File: src/rtl/dm_access_ctrl_pkg.sv
// Shared definitions for the data-memory access controller.
// Exception codes are also consumed by CP0.
package dm_access_ctrl_pkg;

  localparam logic [1:0] SZ_BYTE = 2'b00;
  localparam logic [1:0] SZ_HALF = 2'b01;
  localparam logic [1:0] SZ_WORD = 2'b10;
  localparam logic [1:0] SZ_BAD  = 2'b11;

  localparam logic [4:0] EXC_ADEL = 5'd4;
  localparam logic [4:0] EXC_ADES = 5'd5;

  typedef enum logic [1:0] {
    ST_IDLE   = 2'd0,
    ST_ACCESS = 2'd1,
    ST_RESP   = 2'd2
  } state_t;

  typedef struct packed {
    logic        we;
    logic [1:0]  size;
    logic        sgn;
    logic [31:0] addr;
    logic [31:0] wdata;
  } dm_req_t;

  typedef struct packed {
    logic [31:0] rdata;
    logic        exc;
    logic [4:0]  code;
    logic [31:0] badva;
  } dm_resp_t;

  function automatic logic misaligned(
    input logic [1:0] size,
    input logic [1:0] off
  );
    logic m;
    unique case (size)
      SZ_BYTE: m = 1'b0;
      SZ_HALF: m = off[0];
      SZ_WORD: m = (off != 2'b00);
      default: m = 1'b1;
    endcase
    return m;
  endfunction

endpackage

File: src/rtl/dm_access_ctrl_lane_extract.sv
// Lane decode: byte enables and extended load data
// for a given byte offset, size and signedness.
module dm_lane_extract
  import dm_access_ctrl_pkg::*;
(
  input  logic [31:0] word,
  input  logic [1:0]  off,
  input  logic [1:0]  size,
  input  logic        sgn,
  output logic [3:0]  be,
  output logic [31:0] result
);

  logic [7:0]  b;
  logic [15:0] h;

  always_comb begin
    be     = 4'b0000;
    result = 32'h0;
    b      = word[{off, 3'b000} +: 8];
    h      = off[1] ? word[31:16] : word[15:0];
    unique case (1'b1)
      (size == SZ_BYTE): begin
        be     = 4'b0001 << off;
        result = {{24{sgn & b[7]}}, b};
      end
      (size == SZ_HALF): begin
        be     = off[1] ? 4'b1100 : 4'b0011;
        result = {{16{sgn & h[15]}}, h};
      end
      (size == SZ_WORD): begin
        be     = 4'b1111;
        result = word;
      end
      default: begin
        be     = 4'b0000;
        result = 32'h0;
      end
    endcase
  end

endmodule

File: src/rtl/dm_access_ctrl.sv
// MEM-stage initiator for the 4 KB data memory:
// checks, drives the port, returns a registered response.
module dm_access_ctrl #(
  parameter int DM_WORDS = 1024,
  parameter logic [4:0] EXC_ADEL =
    dm_access_ctrl_pkg::EXC_ADEL,
  parameter logic [4:0] EXC_ADES =
    dm_access_ctrl_pkg::EXC_ADES
) (
  input  logic        clk,
  input  logic        rst_n,
  input  logic        req_valid,
  output logic        req_ready,
  input  logic        req_we,
  input  logic [1:0]  req_size,
  input  logic        req_signed,
  input  logic [31:0] req_addr,
  input  logic [31:0] req_wdata,
  output logic        resp_valid,
  input  logic        resp_ready,
  output logic [31:0] resp_rdata,
  output logic        resp_exc,
  output logic [4:0]  resp_exccode,
  output logic [31:0] resp_badva,
  output logic [9:0]  dm_addr,
  output logic [3:0]  dm_be,
  output logic [31:0] dm_din,
  output logic        dm_we,
  input  logic [31:0] dm_dout
);

  import dm_access_ctrl_pkg::*;

  localparam logic [32:0] LIMIT =
    33'(4 * DM_WORDS);

  state_t   state, state_nx;
  dm_req_t  rq;
  dm_resp_t rs;

  logic        in_acc;
  logic        bad;
  logic        legal;
  logic [3:0]  be;
  logic [31:0] ext;

  assign in_acc = (state == ST_ACCESS);
  assign bad    = misaligned(rq.size, rq.addr[1:0])
               || ({1'b0, rq.addr} >= LIMIT);
  assign legal  = in_acc && !bad;

  dm_lane_extract u_lane (
    .word   (dm_dout),
    .off    (rq.addr[1:0]),
    .size   (rq.size),
    .sgn    (rq.sgn),
    .be     (be),
    .result (ext)
  );

  // Port outputs are pure decode so reset kills dm_we at once
  assign dm_we   = legal && rq.we;
  assign dm_be   = legal ? be : 4'b0000;
  assign dm_addr = legal ? rq.addr[11:2] : 10'h0;
  assign dm_din  = dm_we ? rq.wdata : 32'h0;

  assign req_ready    = (state == ST_IDLE);
  assign resp_valid   = (state == ST_RESP);
  assign resp_rdata   = rs.rdata;
  assign resp_exc     = rs.exc;
  assign resp_exccode = rs.code;
  assign resp_badva   = rs.badva;

  always_comb begin
    state_nx = state;
    unique case (state)
      ST_IDLE:
        if (req_valid) state_nx = ST_ACCESS;
      ST_ACCESS:
        state_nx = ST_RESP;
      ST_RESP:
        if (resp_ready) state_nx = ST_IDLE;
      default:
        state_nx = ST_IDLE;
    endcase
  end

  always_ff @(posedge clk or negedge rst_n) begin
    if (!rst_n) begin
      state <= ST_IDLE;
      rq    <= '0;
      rs    <= '0;
    end else begin
      state <= state_nx;
      if (req_ready && req_valid) begin
        rq.we    <= req_we;
        rq.size  <= req_size;
        rq.sgn   <= req_signed;
        rq.addr  <= req_addr;
        rq.wdata <= req_wdata;
      end
      if (in_acc) begin
        rs.rdata <= (!bad && !rq.we) ? ext : 32'h0;
        rs.exc   <= bad;
        rs.code  <= !bad ? 5'd0
                  : rq.we ? EXC_ADES : EXC_ADEL;
        rs.badva <= bad ? rq.addr : 32'h0;
      end
    end
  end

endmodule

File: config.mk
export PLATFORM = asap7
export DESIGN_NAME = dm_access_ctrl
export DESIGN_NICKNAME = d
export VERILOG_FILES = /design/src/rtl/dm_access_ctrl_pkg.sv /design/src/rtl/dm_access_ctrl_lane_extract.sv /design/src/rtl/dm_access_ctrl.sv
export SDC_FILE = /design/constraint.sdc
export NUM_CORES = 1
export LEC_CHECK = 0
export ABC_AREA = 1
export BUFFER_PORTS_ARGS = -buffer_cell BUFx2_ASAP7_75t_R
export CAP_MARGIN = 15
export CORE_ASPECT_RATIO = 1.25
export CORE_UTILIZATION = 53
export CORNER = WC
export CTS_CLUSTER_SIZE = 20
export DETAILED_ROUTE_END_ITERATION = 16
export PLACE_DENSITY = 0.8
export SLEW_MARGIN = 20
export SYNTH_ARGS = -nofsm -noshare
export SYNTH_HDL_FRONTEND = slang
export SYNTH_SLANG_ARGS = --single-unit
File: constraint.sdc
# times in ps, capacitances in fF
create_clock -name clk -period 879 [get_ports clk]
set_clock_uncertainty 20 [all_clocks]
set_input_delay 87.9 -clock clk [delete_from_list [all_inputs] [get_ports clk]]
set_output_delay 87.9 -clock clk [all_outputs]
set_load 0.5 [all_outputs]
File: asap7_excerpts/config.mk
# Some lines of asap7/config.mk
# A value set with ?= is a default, which the design's own settings replace.
export DONT_USE_CELLS          = *x1p*_ASAP7* *xp*_ASAP7*
export DONT_USE_CELLS          += SDF* ICG*
export MIN_ROUTING_LAYER       ?= M2
export MIN_CLK_ROUTING_LAYER   ?= M4
export MAX_ROUTING_LAYER       ?= M7
File: asap7_excerpts/tech.lef
# Some lines of asap7/lef/asap7_tech_1x_201209.lef
LAYER M2
  TYPE ROUTING ;
  DIRECTION HORIZONTAL ;
  WIDTH 0.018 ;
  PITCH 0.045 0.036 ;
END M2
LAYER M3
  TYPE ROUTING ;
  DIRECTION VERTICAL ;
  PITCH 0.036 ;
  WIDTH 0.018 ;
END M3
LAYER M4
  TYPE ROUTING ;
  DIRECTION HORIZONTAL ;
  PITCH 0.048 ;
  WIDTH 0.024 ;
END M4
LAYER M5
  TYPE ROUTING ;
  DIRECTION VERTICAL ;
  PITCH 0.048 ;
  WIDTH 0.024 ;
END M5
LAYER M6
  TYPE ROUTING ;
  DIRECTION HORIZONTAL ;
  PITCH 0.064 ;
  WIDTH 0.032 ;
END M6
LAYER M7
  TYPE ROUTING ;
  DIRECTION VERTICAL ;
  PITCH 0.064 ;
  WIDTH 0.032 ;
  TYPE ROUTING ;
  DIRECTION VERTICAL ;
END M7
# Some lines of asap7/lef/asap7sc7p5t_28_R_1x_220121a.lef
SITE asap7sc7p5t
  CLASS CORE ;
  SIZE 0.054 BY 0.270 ;
END asap7sc7p5t
File: asap7_excerpts/setRC.tcl
# Some lines of asap7/setRC.tcl
# kohm/um and fF/um, for estimates until the routed wires are extracted.
set_layer_rc -layer M2 -resistance 4.62311E-02 -capacitance 1.84542E-01
set_layer_rc -layer M3 -resistance 3.63251E-02 -capacitance 1.53955E-01
set_layer_rc -layer M4 -resistance 2.03083E-02 -capacitance 1.89434E-01
set_layer_rc -layer M5 -resistance 1.93005E-02 -capacitance 1.71593E-01
set_layer_rc -layer M6 -resistance 1.18619E-02 -capacitance 1.76146E-01
set_layer_rc -layer M7 -resistance 1.25311E-02 -capacitance 1.47030E-01
set_wire_rc -signal -resistance 3.23151E-02 -capacitance 1.73323E-01
set_wire_rc -clock -resistance 5.13971E-02 -capacitance 1.44549E-01
File: asap7_excerpts/cells.lib
/* An excerpt, not the whole library; the values are those that the flow read. It holds, for a
   selection of cell families, the type with the most instances after synthesis of run 1. It also
   covers part of the worst setup path after layout of run 1. Delay tables are given for some arcs
   of that path, cut to the rows and columns near its slews and loads. Where several tables fit an
   arc's edges, the slowest sets its delay; tables that set no delay on this path are left out. All
   files have the units and conditions of the first. Everything else is left out. */
/* asap7/lib/NLDM/asap7sc7p5t_AO_RVT_SS_nldm_211120.lib.gz */
library (asap7sc7p5t_AO_RVT_SS_nldm_211120) {
  delay_model : table_lookup;
  capacitive_load_unit (1,ff);
  leakage_power_unit : "1pW";
  time_unit : "1ps";
  voltage_unit : "1V";
  input_threshold_pct_fall : 50;
  input_threshold_pct_rise : 50;
  nom_temperature : 100;
  nom_voltage : 0.63;
  output_threshold_pct_fall : 50;
  output_threshold_pct_rise : 50;
  slew_lower_threshold_pct_fall : 10;
  slew_lower_threshold_pct_rise : 10;
  slew_upper_threshold_pct_fall : 90;
  slew_upper_threshold_pct_rise : 90;
  operating_conditions (PVT_0P63V_100C) {
    process : 1;
    temperature : 100;
    voltage : 0.63;
  }
  lu_table_template (delay_template_7x7_x1) {
    variable_1 : input_net_transition;
    variable_2 : total_output_net_capacitance;
  }
  cell (AO21x1_ASAP7_75t_R) {
    area : 0.08748;
    leakage_power () {
      value : 1595.57;
    }
    pin (Y) {
      direction : output;
      function : "(A1 * A2) + (B)";
    }
    pin (A1) {
      direction : input;
      capacitance : 0.514506;
    }
    pin (A2) {
      direction : input;
      capacitance : 0.528252;
    }
    pin (B) {
      direction : input;
      capacitance : 0.529141;
    }
  }
  cell (AOI21x1_ASAP7_75t_R) {
    area : 0.11664;
    pin (Y) {
      direction : output;
      function : "(!A1 * !B) + (!A2 * !B)";
      timing () {
        related_pin : "B";
        timing_sense : negative_unate;
        timing_type : combinational;
        when : "(A1 * !A2)";
        cell_rise (delay_template_7x7_x1) {
          index_1 ("20, 40");
          index_2 ("0.72, 1.44");
          values ( \
            "19.4792, 24.1901", \
            "24.5949, 30.3571" \
          );
        }
      }
    }
    pin (A1) {
      direction : input;
      capacitance : 1.02945;
    }
    pin (A2) {
      direction : input;
      capacitance : 0.885352;
    }
    pin (B) {
      direction : input;
      capacitance : 1.06635;
    }
  }
}
/* asap7/lib/NLDM/asap7sc7p5t_INVBUF_RVT_SS_nldm_220122.lib.gz */
library (asap7sc7p5t_INVBUF_RVT_SS_nldm_211120) {
  lu_table_template (delay_template_7x7_x1) {
    variable_1 : input_net_transition;
    variable_2 : total_output_net_capacitance;
  }
  cell (BUFx4f_ASAP7_75t_R) {
    area : 0.11664;
    pin (Y) {
      direction : output;
      function : "A";
      timing () {
        related_pin : "A";
        timing_sense : positive_unate;
        timing_type : combinational;
        cell_fall (delay_template_7x7_x1) {
          index_1 ("10, 20, 40, 80");
          index_2 ("5.76, 11.52");
          values ( \
            "32.3854, 40.1994", \
            "36.0107, 43.8242", \
            "42.9951, 50.8029", \
            "53.7715, 61.8424" \
          );
        }
      }
    }
    pin (A) {
      direction : input;
      capacitance : 0.948612;
    }
  }
  cell (INVx1_ASAP7_75t_R) {
    area : 0.04374;
    leakage_power () {
      value : 707.158;
    }
    pin (Y) {
      direction : output;
      function : "!A";
    }
    pin (A) {
      direction : input;
      capacitance : 0.578766;
    }
  }
}
/* asap7/lib/NLDM/asap7sc7p5t_OA_RVT_SS_nldm_211120.lib.gz */
library (asap7sc7p5t_OA_RVT_SS_nldm_211120) {
  cell (OAI21x1_ASAP7_75t_R) {
    area : 0.11664;
    leakage_power () {
      value : 1909.21;
    }
    pin (Y) {
      direction : output;
      function : "(!A1 * !A2) + (!B)";
    }
    pin (A1) {
      direction : input;
      capacitance : 1.02824;
    }
    pin (A2) {
      direction : input;
      capacitance : 0.874367;
    }
    pin (B) {
      direction : input;
      capacitance : 1.16756;
    }
  }
}
/* asap7/lib/NLDM/asap7sc7p5t_SEQ_RVT_SS_nldm_220123.lib */
library (asap7sc7p5t_SEQ_RVT_SS_nldm_220123) {
  cell (DFFASRHQNx1_ASAP7_75t_R) {
    area : 0.37908;
    leakage_power () {
      value : 4004.39;
    }
    pin (QN) {
      direction : output;
      function : "IQN";
    }
    pin (CLK) {
      direction : input;
      capacitance : 0.433982;
    }
    pin (D) {
      direction : input;
      capacitance : 0.527811;
    }
    pin (RESETN) {
      direction : input;
      capacitance : 0.704025;
    }
    pin (SETN) {
      direction : input;
      capacitance : 1.02641;
    }
    ff (IQN,IQNN) {
      clear : "!SETN";
      clocked_on : "CLK";
      next_state : "!D";
      preset : "!RESETN";
    }
  }
}
/* asap7/lib/NLDM/asap7sc7p5t_SIMPLE_RVT_SS_nldm_211120.lib.gz */
library (asap7sc7p5t_SIMPLE_RVT_SS_nldm_211120) {
  lu_table_template (delay_template_7x7_x1) {
    variable_1 : input_net_transition;
    variable_2 : total_output_net_capacitance;
  }
  cell (NAND2x2_ASAP7_75t_R) {
    area : 0.1458;
    pin (Y) {
      direction : output;
      function : "(!A) + (!B)";
      timing () {
        related_pin : "B";
        timing_sense : negative_unate;
        timing_type : combinational;
        cell_rise (delay_template_7x7_x1) {
          index_1 ("20, 40");
          index_2 ("2.88, 5.76, 11.52");
          values ( \
            "22.496, 32.0957, 50.7864", \
            "29.5775, 39.4848, 58.0699" \
          );
        }
      }
    }
    pin (A) {
      direction : input;
      capacitance : 1.79122;
    }
    pin (B) {
      direction : input;
      capacitance : 1.91095;
    }
  }
  cell (NOR2x1_ASAP7_75t_R) {
    area : 0.08748;
    leakage_power () {
      value : 1352.53;
    }
    pin (Y) {
      direction : output;
      function : "(!A * !B)";
    }
    pin (A) {
      direction : input;
      capacitance : 0.940205;
    }
    pin (B) {
      direction : input;
      capacitance : 0.955654;
    }
  }
  cell (NOR3x1_ASAP7_75t_R) {
    area : 0.16038;
    pin (Y) {
      direction : output;
      function : "(!A * !B * !C)";
      timing () {
        related_pin : "A";
        timing_sense : negative_unate;
        timing_type : combinational;
        cell_fall (delay_template_7x7_x1) {
          index_1 ("160, 320");
          index_2 ("0.72, 1.44, 2.88");
          values ( \
            "42.8086, 52.0027, 67.1343", \
            "61.0119, 73.5899, 94.0364" \
          );
        }
      }
    }
    pin (A) {
      direction : input;
      capacitance : 1.23665;
    }
    pin (B) {
      direction : input;
      capacitance : 1.19875;
    }
    pin (C) {
      direction : input;
      capacitance : 1.15363;
    }
  }
}
# Word level (Yosys, flattened, before mapping)
# Index checks and enable logic that the tools add are counted.
[totals]
out_inout_bits = 119
word_cells = 47
latchBits = 0
ram_bits = 0
in_bits = 104
ff_bits = 140
memories = 0
mem_bits_ro = 0
[classes]
shifts = 2
mux = 15
magnitude_cmp = 1
n_mul = 0
n_bitwise = 2
eq_ne = 6
addsub = 0
div_mod_pow = 0
reduce_logical = 11
[ops]
columns = ["op", "count"]
rows = [
  ["32-bit two-way mux", 3],
  ["32-bit one-hot mux with 3 select lines", 1],
  ["32-bit by 13-bit >= comparator with 1-bit output, second input constant", 1],
  ["32-bit by 6-bit variable part select with 8-bit output", 1],
  ["16-bit two-way mux", 1],
  ["4-bit one-hot mux with 3 select lines", 1],
  ["10-bit two-way mux", 1],
  ["4-bit two-way mux", 2],
  ["2-bit one-hot mux with 3 select lines", 1],
  ["2-bit by 1-bit equality test with 1-bit output, second input constant", 2],
  ["2-bit equality test, second input constant", 2],
  ["1-bit logical AND", 4],
  ["2-bit zero test", 2],
  ["2-bit two-way mux", 2],
  ["1-bit by 2-bit left shift with 4-bit output, first input constant", 1],
  ["3-bit two-way mux", 1],
  ["1-bit one-hot mux with 3 select lines", 1],
  ["1-bit bitwise AND", 2],
  ["1-bit zero test", 2],
  ["2-bit by 1-bit != test with 1-bit output, second input constant", 1],
  ["2-bit != test, second input constant", 1],
  ["2-bit AND reduction", 1],
  ["2-bit nonzero test", 1],
  ["1-bit logical OR", 1],
  ["1-bit two-way mux", 1],
]

# Depth between registers and ports, before layout
# Gate-level depths: netlist of run 1.
[depth]
word_depth = 7
depth_mapped = 9

# Hierarchy
# From an unflattened synthesis of run 1, not the netlist that was laid out.
[hier_totals]
cells_unflattened = 863
hier_area_um2 = 121.758
[by_module_without_submodules]
columns = ["module", "area_each_um2", "seq_area_each_um2", "cells_per_inst", "instances"]
rows = [
  ["dm_access_ctrl", 99.100, 51.555, 638, 1],
  ["dm_lane_extract", 22.657, 0.000, 225, 1],
]

# Worst setup path after synthesis of run 1
# No wires, ideal clock.
[synth_path]
kind = "register to output"
start = "reg, netlist name rq[66]"
end = "out dm_din[16]"
arrival_time_ps = 389.4
required_ps = 771.1
path_stages_with_launch = 10
path_slack_ps = 381.7
path_buffers = 2
cell_sequence = "DFFASRHQNx1 -> INVx4 -> AND2x4 -> AOI21x1 -> NAND2x2 -> NOR2x2 -> NAND2x2 -> BUFx12f -> BUFx12f -> NOR3x2"
[synth_between]
elab_chain_len = 7
word_cells_on_any_way = 9
[synth_lines]
columns = ["element", "line_no", "source"]
rows = [
  ["2-bit equality test (tied with other cells)", "dm_access_ctrl_pkg.sv:39", "unique case (size)"],
  ["1-bit one-hot mux with 3 select lines *", "dm_access_ctrl_pkg.sv:39", ""],
  ["1-bit logical OR *", "dm_access_ctrl.sv:49", "|| ({1'b0, rq.addr} >= LIMIT);"],
  ["1-bit zero test *", "--", ""],
  ["1-bit logical AND *", "dm_access_ctrl.sv:50", "assign legal = in_acc && !bad;"],
  ["1-bit logical AND *", "dm_access_ctrl.sv:62", "assign dm_we = legal && rq.we;"],
  ["32-bit two-way mux *", "dm_access_ctrl.sv:65", "assign dm_din = dm_we ? rq.wdata : 32'h0;"],
  ["to (decl)", "dm_access_ctrl.sv:27", "output logic [31:0] dm_din,"],
]
# Mark *: on every way between the ends. The rest lies on a longest branch, timed or not.

# Worst setup path in the final report of run 1
[layout_path]
start = "reg, netlist name rq[65]"
end = "out dm_din[11]"
[layout_between]
elab_chain_len = 7
word_cells_on_any_way = 9
[layout_lines]
columns = ["element", "line_no"]
rows = [
  ["2-bit equality test (tied with other cells)", "dm_access_ctrl_pkg.sv:39"],
  ["1-bit one-hot mux with 3 select lines *", "dm_access_ctrl_pkg.sv:39"],
  ["1-bit logical OR *", "dm_access_ctrl.sv:49"],
  ["1-bit zero test *", "--"],
  ["1-bit logical AND *", "dm_access_ctrl.sv:50"],
  ["1-bit logical AND *", "dm_access_ctrl.sv:62"],
  ["32-bit two-way mux *", "dm_access_ctrl.sv:65"],
]
# Marked as above.

# The excerpt's cells in the synthesized netlist of run 1
[synth_cells_by_type]
columns = ["cell", "count", "total_area_um2"]
rows = [
  ["DFFASRHQNx1", 136, 51.555],
  ["AO21x1", 121, 10.585],
  ["NOR2x1", 102, 8.923],
  ["INVx1", 102, 4.461],
  ["AOI21x1", 47, 5.482],
  ["OAI21x1", 36, 4.199],
  ["NOR3x1", 24, 3.849],
  ["NAND2x2", 3, 0.437],
  ["BUFx4f", 2, 0.233],
  ["other types (19)", 175, 20.485],
  ["total", 748, 110.210],
]

# Cell delays on the worst setup path of the routed design of run 1
# With extracted wires. A load is pins plus wire; the timer also models wire resistance, so a delay can differ from the table's value at that load.
[layout_path_start]
kind = "register to output"
launch_clock_arrival_ps = 122.4
[layout_arcs]
columns = ["cell", "pins", "edge_in_out", "wire_delay_in_ps", "input_transition_ps", "load_cap_fF", "cell_delay_ps"]
rows = [
  ["DFFASRHQNx1", "CLK->QN", "rise->fall", 0.0, 23.4, 4.07, 119.0],
  ["BUFx4f", "A->Y", "fall->fall", 0.3, 73.6, 7.08, 53.5],
  ["BUFx4f", "A->Y", "fall->fall", 1.0, 28.0, 6.60, 39.6],
  ["AOI21x1", "B->Y", "fall->rise", 0.7, 24.5, 1.19, 23.9],
  ["AOI21x1", "B->Y", "rise->fall", 0.1, 48.5, 1.95, 27.7],
  ["NAND2x2", "B->Y", "fall->rise", 0.1, 34.7, 2.94, 27.8],
  ["NOR2x2", "A->Y", "rise->fall", 0.2, 34.4, 3.26, 27.1],
  ["NAND2x2", "B->Y", "fall->rise", 0.2, 34.3, 9.18, 47.8],
  ["BUFx2", "A->Y", "rise->rise", 0.9, 106.7, 26.51, 129.1],
  ["NOR3x1", "A->Y", "rise->fall", 6.5, 208.6, 1.34, 57.1],
  ["BUFx2", "A->Y", "fall->fall", 0.2, 61.5, 0.96, 44.3],
]
[layout_capture]
arrival_time_ps = 729.9
required_ps = 771.1
path_slack_ps = 41.2

==> results.sh, run 1 <==
export IMPL_status="finished, final reports clean"
export IMPL_insertedDiodeCount=0
export IMPL_worstPathArrival_ps=730
export IMPL_hold_class="in2reg"
export IMPL_die_w_um=14.9
export IMPL_worstSetupStartpointType="flip-flop"
export IMPL_avgSynthCellArea_um2=0.147
export IMPL_ys_types=28
export IMPL_ioPinCount=223
export IMPL_syn_to_final_growth_pct=34.6
export IMPL_ant_nets=0
export IMPL_hold_buffers=127
export IMPL_vias_per_cell=6.30
export IMPL_netlist_instances=748
export IMPL_grt_max_degree=92
export IMPL_hold_ws_ps=3.21
export IMPL_finalSetupViolCount=0
export IMPL_first_global_vias=8154
export IMPL_cp_max_fo=18
export IMPL_vias=8622
export IMPL_cpPeakStageDelay_ps=129
export IMPL_cts_buffers=17
export IMPL_drc_errors=0
export IMPL_clock_fmax_ghz=1.19
export IMPL_place_inst=1178
export IMPL_finalNonFillerCells=1368
export IMPL_drive_above_1_share_pct=37.0
export IMPL_fin_util_pct=72.5
export IMPL_grt_remaining_overflow=0
export IMPL_worstSkewPairLatency_ps=123
export IMPL_nets=1341
export IMPL_hold_violations=0
export IMPL_worstMarginPinSlew_ps=240
export IMPL_clock_root_buffer="BUFx4"
export IMPL_fin_crit_sh_pct=95.3
export IMPL_power_density_nw_per_um2=4690
export IMPL_period_needed_ps=838
export IMPL_fillCellCount=1023
export IMPL_fin_setup_tns_ps=0
export IMPL_peakVddDrop_uv=1720
export IMPL_fp_row_count=59
export IMPL_ys_warnings_count=1
export IMPL_first_pass_iters=4
export IMPL_crit_required_ps=771
export IMPL_rrSetupSlack_ps=311
export IMPL_rsz0062_at_grt="no"
export IMPL_portBuffers=219
export IMPL_slew_violations=0
export IMPL_hpwl_um=1760
export IMPL_clock_path_buffers=2
export IMPL_cp_end_kind="output pin"
export IMPL_die_h_um=18.1
export IMPL_initial_core_util_pct=53.8
export IMPL_gp_congestion=0.588
export IMPL_grt_pass1_wl_um=4000
export IMPL_leakagePower_nw=1530
export IMPL_cts_tree="built"
export IMPL_clk_pin_slew_ps=24
export IMPL_slew_headroom_pct=25.0
export IMPL_synth_area_um2=110
export IMPL_wirelength_um=2550
export IMPL_ys_seq_elements=136
export IMPL_postCtsSetupRepairBufs=0
export IMPL_core_area_um2=205
export IMPL_cp_slowest_cell="BUFx2"
export IMPL_dieArea_um2=270
export IMPL_crit_type="reg2out"
export IMPL_maxCapViolations=0
export IMPL_post_drt_wl_per_cell_um=1.87
export IMPL_post_cts_resized=0
export IMPL_htree_levels=4
export IMPL_track_usage_pct=11.5
export IMPL_clkSinkCount=136
export IMPL_seq_area_frac_synth_pct=46.8
export IMPL_cp_cell_sequence="BUFx4f, BUFx4f, AOI21x1, AOI21x1, NAND2x2, NOR2x2, NAND2x2, BUFx2, NOR3x1, BUFx2"
export IMPL_dr_first_iter_drc_count=200
[sequential cells by signal, summed over array words and instances, names as in the netlist]
register / count
state: 2
resp_badva: 32
rq: 68
resp_rdata: 32
resp_exccode: 2
[layout by cell type (no fill, tap or decap)]
master,n
OAI21x1,36
AND4x1,1
AND2x2,7
AOI21x1,47
INVx6,3
CKINVDCx5p33,1
NOR2x2,7
NOR3x1,24
BUFx4,1
OA21x2,1
NAND2x1,24
BUFx4f,5
INVx4,6
NAND2x2,3
TIEHIx1,136
NOR2x1,102
TIELOx1,3
INVx1,100
OAI22x1,21
BUFx3,2
AND2x4,1
OR3x1,18
INVx5,1
BUFx8,2
BUFx2,379
AO21x1,121
BUFx10,16
DFFASRHQNx1,136
INVx3,3
NAND3x1,1
NOR3x2,15
AND3x1,17
INVx2,3
BUFx6f,2
BUFx5,5
[metrics by stage]
stage / area [µm²] / worst slack (ps) / total power, mW
6_report: 148 / 41.2 / 0.695
5_1_grt: 148 / 19.2 / 0.720
4_1_cts: 146 / 44.0 / 0.691
3_5_place_dp: 132 / 180 / 0.547
3_3_place_gp: 131 / 191 / 0.541
2_1_floorplan: 116 / 382 / 0.503
[Yosys cell counts]
master,count,area (µm²)
NAND2x2,3,0.437
BUFx2,34,2.48
AOI21x1,47,5.48
OAI22x1,21,3.06
INVx1,102,4.46
TIEHIx1,1,0.0437
NOR3x1,24,3.85
AND2x4,1,0.146
NAND2x1,24,2.10
NOR2x2,7,1.02
DFFASRHQNx1,136,51.6
TIELOx1,1,0.0437
AND4x1,1,0.102
AO21x1,121,10.6
NAND3x1,1,0.160
NOR3x2,15,4.37
OA21x2,1,0.102
OR3x1,18,1.57
INVx2,1,0.0583
BUFx4f,2,0.233
INVx4,2,0.175
AND3x1,17,1.49
AND2x2,7,0.612
OAI21x1,36,4.20
BUFx3,13,1.14
NOR2x1,102,8.92
BUFx12f,3,0.787
BUFx6f,7,1.02
[per-layer routing]
metal	GRT usage (%)	part of all wire [%]	vias up	wire length [µm]
M3	24.5	52	651	1330
M7	0	0	-	0
M2	23.7	32	4591	825
M1	-	-	3241	-
M5	4.00	5.0	0	127
M4	3.81	10	139	267
M6	0	0	0	0
[worst max-delay path, delay by kind of cell, from the launching register on]
family	cells	cell delay [ps]
AO/OA/AOI/OAI	2	52
AND/OR/NAND/NOR	4	160
flip-flops	1	119
buffers and inverters	4	267
[cell families (layout without fill, tap and decap cells)]
logic type	count (synthesis)	after routing	synth area share, %
AO/OA/AOI/OAI	226	226	21.3
flip-flops	136	136	46.8
other	2	139	0.0794
AND/OR/NAND/NOR	220	220	22.5
buffers and inverters	164	529	9.39
[final timing paths]
kind / to / from / cells after the start
worst max-delay path: dm_din[11] / rq[65] / 10
worst min-delay path: resp_rdata[6] / dm_dout[6] / 5
worst max register to register: rq[15] / state[1] / 5
worst min register to register: resp_badva[4] / resp_badva[4] / 1
max in group asynchronous: rq[1] / rst_n / 4
min in group asynchronous: resp_rdata[3] / rst_n / 3
[power breakdown]
| group | switching, mW | internal, mW | total (mW) |
|---|---|---|---|
| Sequential | 0.0573 | 0.199 | 0.257 |
| Clock | 0.0620 | 0.0755 | 0.138 |
| Combinational | 0.175 | 0.125 | 0.301 |
| Total | 0.294 | 0.400 | 0.695 |
[area by class of cell]
type / count / area (µm²) / area share (%)
flip-flops and latches: 136 / 51.6 / 34.8
multi-input cells: 446 / 48.2 / 32.5
repair buffers: 392 / 29.2 / 19.7
tie cells: 139 / 6.08 / 4.10
inverters: 105 / 4.72 / 3.18
clock buffers: 20 / 3.79 / 2.56
well taps: 118 / 3.44 / 2.32
clock inverters: 12 / 1.34 / 0.904
No activity file was read; power rests on OpenSTA's default activity.
==> run 2: changes to the inputs <==
--- a/config.mk
+++ b/config.mk
@@ -9,11 +9,11 @@
 export BUFFER_PORTS_ARGS = -buffer_cell BUFx2_ASAP7_75t_R
 export CAP_MARGIN = 15
 export CORE_ASPECT_RATIO = 1.25
-export CORE_UTILIZATION = 53
+export CORE_UTILIZATION = 45
 export CORNER = WC
 export CTS_CLUSTER_SIZE = 20
 export DETAILED_ROUTE_END_ITERATION = 16
-export PLACE_DENSITY = 0.8
+export PLACE_DENSITY = 0.7
 export SLEW_MARGIN = 20
 export SYNTH_ARGS = -nofsm -noshare
 export SYNTH_HDL_FRONTEND = slang
==> constraint.sdc (replaced) <==
# times in ps, capacitances in fF
create_clock -name clk -period 971 [get_ports clk]
set_clock_uncertainty 20 [all_clocks]
set_input_delay 97.1 -clock clk [delete_from_list [all_inputs] [get_ports clk]]
set_output_delay 97.1 -clock clk [all_outputs]
set_load 0.5 [all_outputs]
==> run 2 against run 1 <==
Net effect:
- combinational power down 10%
- clock power about the same
- global-route usage down 1.8 points
- worst hold slack better by 4.9 ps
- wire length down 4.3%
- flip-flop and latch count unchanged
- largest power group unchanged
- final area down 2.7%
- largest cell class unchanged
- critical endpoint is now dm_din[1]
- die area up 16%
==> results.sh, run 2 (same netlist as run 1, synthesis figures left out) <==
export IMPL_rrSetupSlack_ps=348
export IMPL_core_area_um2=241
export IMPL_clkPwrFrac_pct=21.7
export IMPL_drc_errors=0
export IMPL_crit_path_end="dm_din[1]"
export IMPL_switching_power_uw=259
export IMPL_p_total_uw=642
export IMPL_die_w_um=16.0
export IMPL_syn_to_final_growth_pct=31.0
export IMPL_wirelength_um=2450
export IMPL_htree_levels=4
export IMPL_clk_pin_slew_ps=23
export IMPL_worstPathArrival_ps=732
export IMPL_hold_buffers=72
export IMPL_vias=8018
export IMPL_rsz0062_at_grt="no"
export IMPL_dr_first_iter_drc_count=239
export IMPL_vias_per_cell=6.15
export IMPL_nets=1266
export IMPL_post_drt_wl_per_cell_um=1.88
export IMPL_internal_power_uw=381
export IMPL_first_pass_iters=3
export IMPL_portBuffers=219
export IMPL_clock_path_buffers=2
export IMPL_worstSetupStartpointType="flip-flop"
export IMPL_critPathLaunch="rq[66]"
export IMPL_ioPinCount=223
export IMPL_track_usage_pct=9.62
export IMPL_top_register="rq"
export IMPL_postCtsSetupRepairBufs=0
export IMPL_slew_violations=0
export IMPL_initial_core_util_pct=45.8
export IMPL_place_area_um2=132
export IMPL_peakVddDrop_uv=1700
export IMPL_final_common_cell="BUFx2"
export IMPL_insertedDiodeCount=0
export IMPL_grt_max_degree=100
export IMPL_post_cts_resized=0
export IMPL_r2r_cells=8
export IMPL_hpwl_um=1810
export IMPL_hold_class="in2reg"
export IMPL_finalSetupViolCount=0
export IMPL_slew_headroom_pct=24.7
export IMPL_fp_row_count=64
export IMPL_drive_above_1_share_pct=33.0
export IMPL_r2r_start="rq[66]"
export IMPL_dieArea_um2=312
export IMPL_p_sw_share_pct=40.4
export IMPL_period_needed_ps=849
export IMPL_grt_pass1_wl_um=3860
export IMPL_fin_crit_sh_pct=87.4
export IMPL_status="finished, final reports clean"
export IMPL_fin_setup_tns_ps=0
export IMPL_clock_fmax_ghz=1.18
export IMPL_die_h_um=19.5
export IMPL_power_density_nw_per_um2=4450
export IMPL_leakagePower_nw=1510
export IMPL_maxCapViolations=0
export IMPL_worstMarginPinSlew_ps=241
export IMPL_comb_power_share_pct=42.0
export IMPL_cts_buffers=17
export IMPL_p_seq_share_pct=36.3
export IMPL_first_global_vias=7614
export IMPL_grt_remaining_overflow=0
export IMPL_hold_violations=0
export IMPL_reg2reg_to="resp_exccode[2]"
export IMPL_ant_nets=0
export IMPL_largest_register_ffs=68
export IMPL_design_area_um2=144
export IMPL_crit_required_ps=854
export IMPL_mostFrequentLayoutCells="BUFx2, DFFASRHQNx1, TIEHIx1"
export IMPL_gp_congestion=0.603
export IMPL_cp_end_kind="output pin"
export IMPL_clkSinkCount=136
export IMPL_worstSkewPairLatency_ps=123
export IMPL_crit_type="reg2out"
export IMPL_cts_tree="built"
export IMPL_cp_max_fo=18
export IMPL_clock_root_buffer="BUFx4"
run 2: changes by cell type in the layout (fill, tap and decap cells not counted), sizes merged:
cell	previous run	this run
BUF	412	343
CKINVDC	1	0
INV	116	111
run 2: power groups by stage:
stage               clock network [mW]  registers [mW]  logic, mW
detailed placement                   0           0.237      0.259
CTS                              0.141           0.236      0.264
global route                     0.145           0.237      0.284
global placement                     0           0.237      0.254
floorplan                            0           0.224      0.231
finish                           0.139           0.233      0.270
run 2: how the worst min path moves through the flow:
stage	slack [ps]	depth (start not counted)	endpoint	from
6_report	8	5	resp_rdata[2]	dm_dout[2]
5_1_grt	0.07	3	rq[49]	req_addr[17]
4_1_cts	4	5	resp_rdata[2]	dm_dout[2]
3_5_place_dp	65	1	resp_badva[3]	resp_badva[3]
3_3_place_gp	64	1	resp_exccode[0]	resp_exccode[0]
2_1_floorplan	49	0	resp_badva[0]	rst_n
run 2: per-layer routing:
layer / GRT usage, % / vias up / wire length, µm
M7: 0 / - / 0
M3: 19.4 / 465 / 1240
M5: 4.04 / 0 / 142
M2: 20.3 / 4329 / 837
M6: 0 / 0 / 0
M4: 3.53 / 135 / 225
M1: - / 3089 / -
run 2: cell type report:
| cell class | count | area, µm² |
|---|---|---|
| well taps | 128 | 3.73 |
| flip-flops and latches | 136 | 51.6 |
| fillers | 1300 | 96.3 |
| multi-input cells | 446 | 48.2 |
| repair buffers | 317 | 24.4 |
| clock inverters | 6 | 0.569 |
| inverters | 105 | 4.72 |
| clock buffers | 26 | 5.09 |
| tie cells | 139 | 6.08 |
run 2: critical path: stages (launching register included):
cell and delay, ps:
DFFASRHQNx1 127, INVx4 52, AND2x4 44, AOI21x1 21
NAND2x2 28, NOR2x2 27, NAND2x2 107, BUFx5 109
NOR3x1 35, BUFx2 43
run 2: per-stage QoR:
stage,cells,util (%),worst slack [ps],hold slack (ps)
final,1303,60.0,122,8.09
after global routing,1303,60.0,89.1,0.0706
after CTS,1293,59.4,93.2,4.00
after detailed placement,1189,54.9,229,65.0
after global placement,1185,54.6,243,63.9
after floorplan,885,-,465,48.9
==> run 3: changes to the inputs <==
--- a/config.mk
+++ b/config.mk
@@ -13,6 +13,7 @@
 export CORNER = WC
 export CTS_CLUSTER_SIZE = 20
 export DETAILED_ROUTE_END_ITERATION = 16
+export MAX_ROUTING_LAYER = M5
 export PLACE_DENSITY = 0.7
 export SLEW_MARGIN = 20
 export SYNTH_ARGS = -nofsm -noshare
==> constraint.sdc (replaced) <==
# times in ps, capacitances in fF
create_clock -name clk -period 885 [get_ports clk]
set_clock_uncertainty 20 [all_clocks]
set_input_delay 88.5 -clock clk [delete_from_list [all_inputs] [get_ports clk]]
set_output_delay 88.5 -clock clk [all_outputs]
set_load 0.5 [all_outputs]
==> run 3 against run 2 <==
Net effect:
- sequential share of layout area shrank 1.2 points
- wire length grew 2.3%
- via count grew 4.5%
- largest cell class unchanged
- clock power is essentially flat
- setup slack lost 61 ps
- critical path depth grew 2
- cell count grew 5.9%
- core utilization grew 2.1 points
- total power grew 7.9%
- die area is the same
- non-clock buffer count grew 79
- final area grew 3.5%
==> results.sh, run 3 (same netlist as run 1, synthesis figures left out) <==
export IMPL_status="finished, final reports clean"
export IMPL_slew_violations=0
export IMPL_postCtsSetupRepairBufs=0
export IMPL_vias_per_cell=6.07
export IMPL_cts_tree="built"
export IMPL_maxCapViolations=0
export IMPL_gp_congestion=0.644
export IMPL_leakagePower_nw=1570
export IMPL_hold_end="resp_rdata[0]"
export IMPL_clock_root_buffer="BUFx4"
export IMPL_clkSinkCount=136
export IMPL_worstPathArrival_ps=715
export IMPL_crit_type="reg2out"
export IMPL_peakVddDrop_uv=2100
export IMPL_vias=8376
export IMPL_post_drt_wl_per_cell_um=1.81
export IMPL_power_density_nw_per_um2=4630
export IMPL_dp_slack_ps=212
export IMPL_fin_util_pct=62.1
export IMPL_clk_pin_slew_ps=22
export IMPL_nets=1345
export IMPL_first_pass_iters=3
export IMPL_place_area_um2=132
export IMPL_reg2reg_to="resp_badva[24]"
export IMPL_multi_input_area_um2=48.2
export IMPL_insertedDiodeCount=0
export IMPL_rsz0062_at_grt="no"
export IMPL_worstSetupStartpointType="flip-flop"
export IMPL_track_usage_pct=12.8
export IMPL_min_from="dm_dout[0]"
export IMPL_crit_required_ps=777
export IMPL_hpwl_um=1800
export IMPL_die_w_um=16.0
export IMPL_clock_fmax_ghz=1.21
export IMPL_finalSetupViolCount=0
export IMPL_drive_above_1_share_pct=37.1
export IMPL_initial_core_util_pct=45.8
export IMPL_htree_levels=4
export IMPL_cp_max_fo=19
export IMPL_fin_setup_tns_ps=0
export IMPL_die_h_um=19.5
export IMPL_hold_buffers=137
export IMPL_first_global_vias=8083
export IMPL_worstSkewPairLatency_ps=124
export IMPL_fin_ws_ps=61.2
export IMPL_portBuffers=219
export IMPL_r2r_cells=6
export IMPL_final_common_cell="BUFx2"
export IMPL_r2r_start="state[0]"
export IMPL_hold_violations=0
export IMPL_cts_buffers=17
export IMPL_core_area_um2=241
export IMPL_ant_nets=0
export IMPL_fin_crit_sh_pct=93.1
export IMPL_dieArea_um2=312
export IMPL_dr_first_iter_drc_count=235
export IMPL_mostFrequentLayoutCells="BUFx2, DFFASRHQNx1, TIEHIx1"
export IMPL_largest_register_ffs=68
export IMPL_worstMarginPinSlew_ps=231
export IMPL_whs_path_depth=5
export IMPL_grt_pass1_wl_um=4000
export IMPL_grt_remaining_overflow=0
export IMPL_fillCellCount=1227
export IMPL_period_needed_ps=824
export IMPL_syn_to_final_growth_pct=35.6
export IMPL_grt_max_degree=70
export IMPL_drc_errors=0
export IMPL_wirelength_um=2500
export IMPL_cp_end_kind="output pin"
export IMPL_slew_headroom_pct=27.8
export IMPL_clock_path_buffers=2
export IMPL_ioPinCount=223
export IMPL_rrSetupSlack_ps=312
export IMPL_design_area_um2=149
export IMPL_seqCellArea_um2=51.6
export IMPL_fp_row_count=64
export IMPL_top_register="rq"
export IMPL_hold_class="in2reg"
## run 3: per-layer routing
layer	vias up	routed length [µm]	GRT usage, %
M2	4498	882	21.1
M6	0	0	-
M1	3244	-	-
M4	139	200	3.17
M7	-	0	-
M5	0	138	4.14
M3	495	1280	19.9
## run 3: power by group
part           internal, mW  switching [mW]  leakage (nW)
registers             0.198          0.0558           296
clock network        0.0859          0.0544           100
logic                 0.124           0.173          1170
## run 3: worst max path at each step
stage	startpoint	to	slack, ps	cells after the start
global placement	rq[65]	dm_din[21]	223	9
floorplan	rq[66]	dm_din[16]	387	9
finish	rq[65]	dm_din[19]	61	11
global route	rq[65]	dm_din[26]	28	11
detailed placement	rq[65]	dm_din[21]	212	9
CTS	rq[65]	dm_din[21]	76	9
## run 3: critical path: stages (launching register included)
cell and delay [ps]:
DFFASRHQNx1 102, BUFx2 81, AND2x4 47, AOI21x1 20
NAND2x2 28, NOR2x2 27, NAND2x2 37, BUFx6f 63
BUFx16f 55, BUFx16f 47, NOR3x2 21, BUFx2 41
## run 3: per-stage QoR
step	hold slack [ps]	cells	power (mW)
floorplan	40.3	885	0.500
global placement	63.5	1185	0.539
detailed placement	64.7	1190	0.545
CTS	0.0419	1357	0.694
global route	0.165	1380	0.719
finish	5.53	1380	0.693
## run 3: area by class of cell
class                      count  share of cell area [%]
clock buffer                  25                    3.11
clock inverter                 5                   0.273
inverter                     105                    3.16
multi-input combinational    446                    32.3
sequential                   136                    34.5
tap                          128                    2.50
tie                          139                    4.07
timing repair buffer         396                    20.1
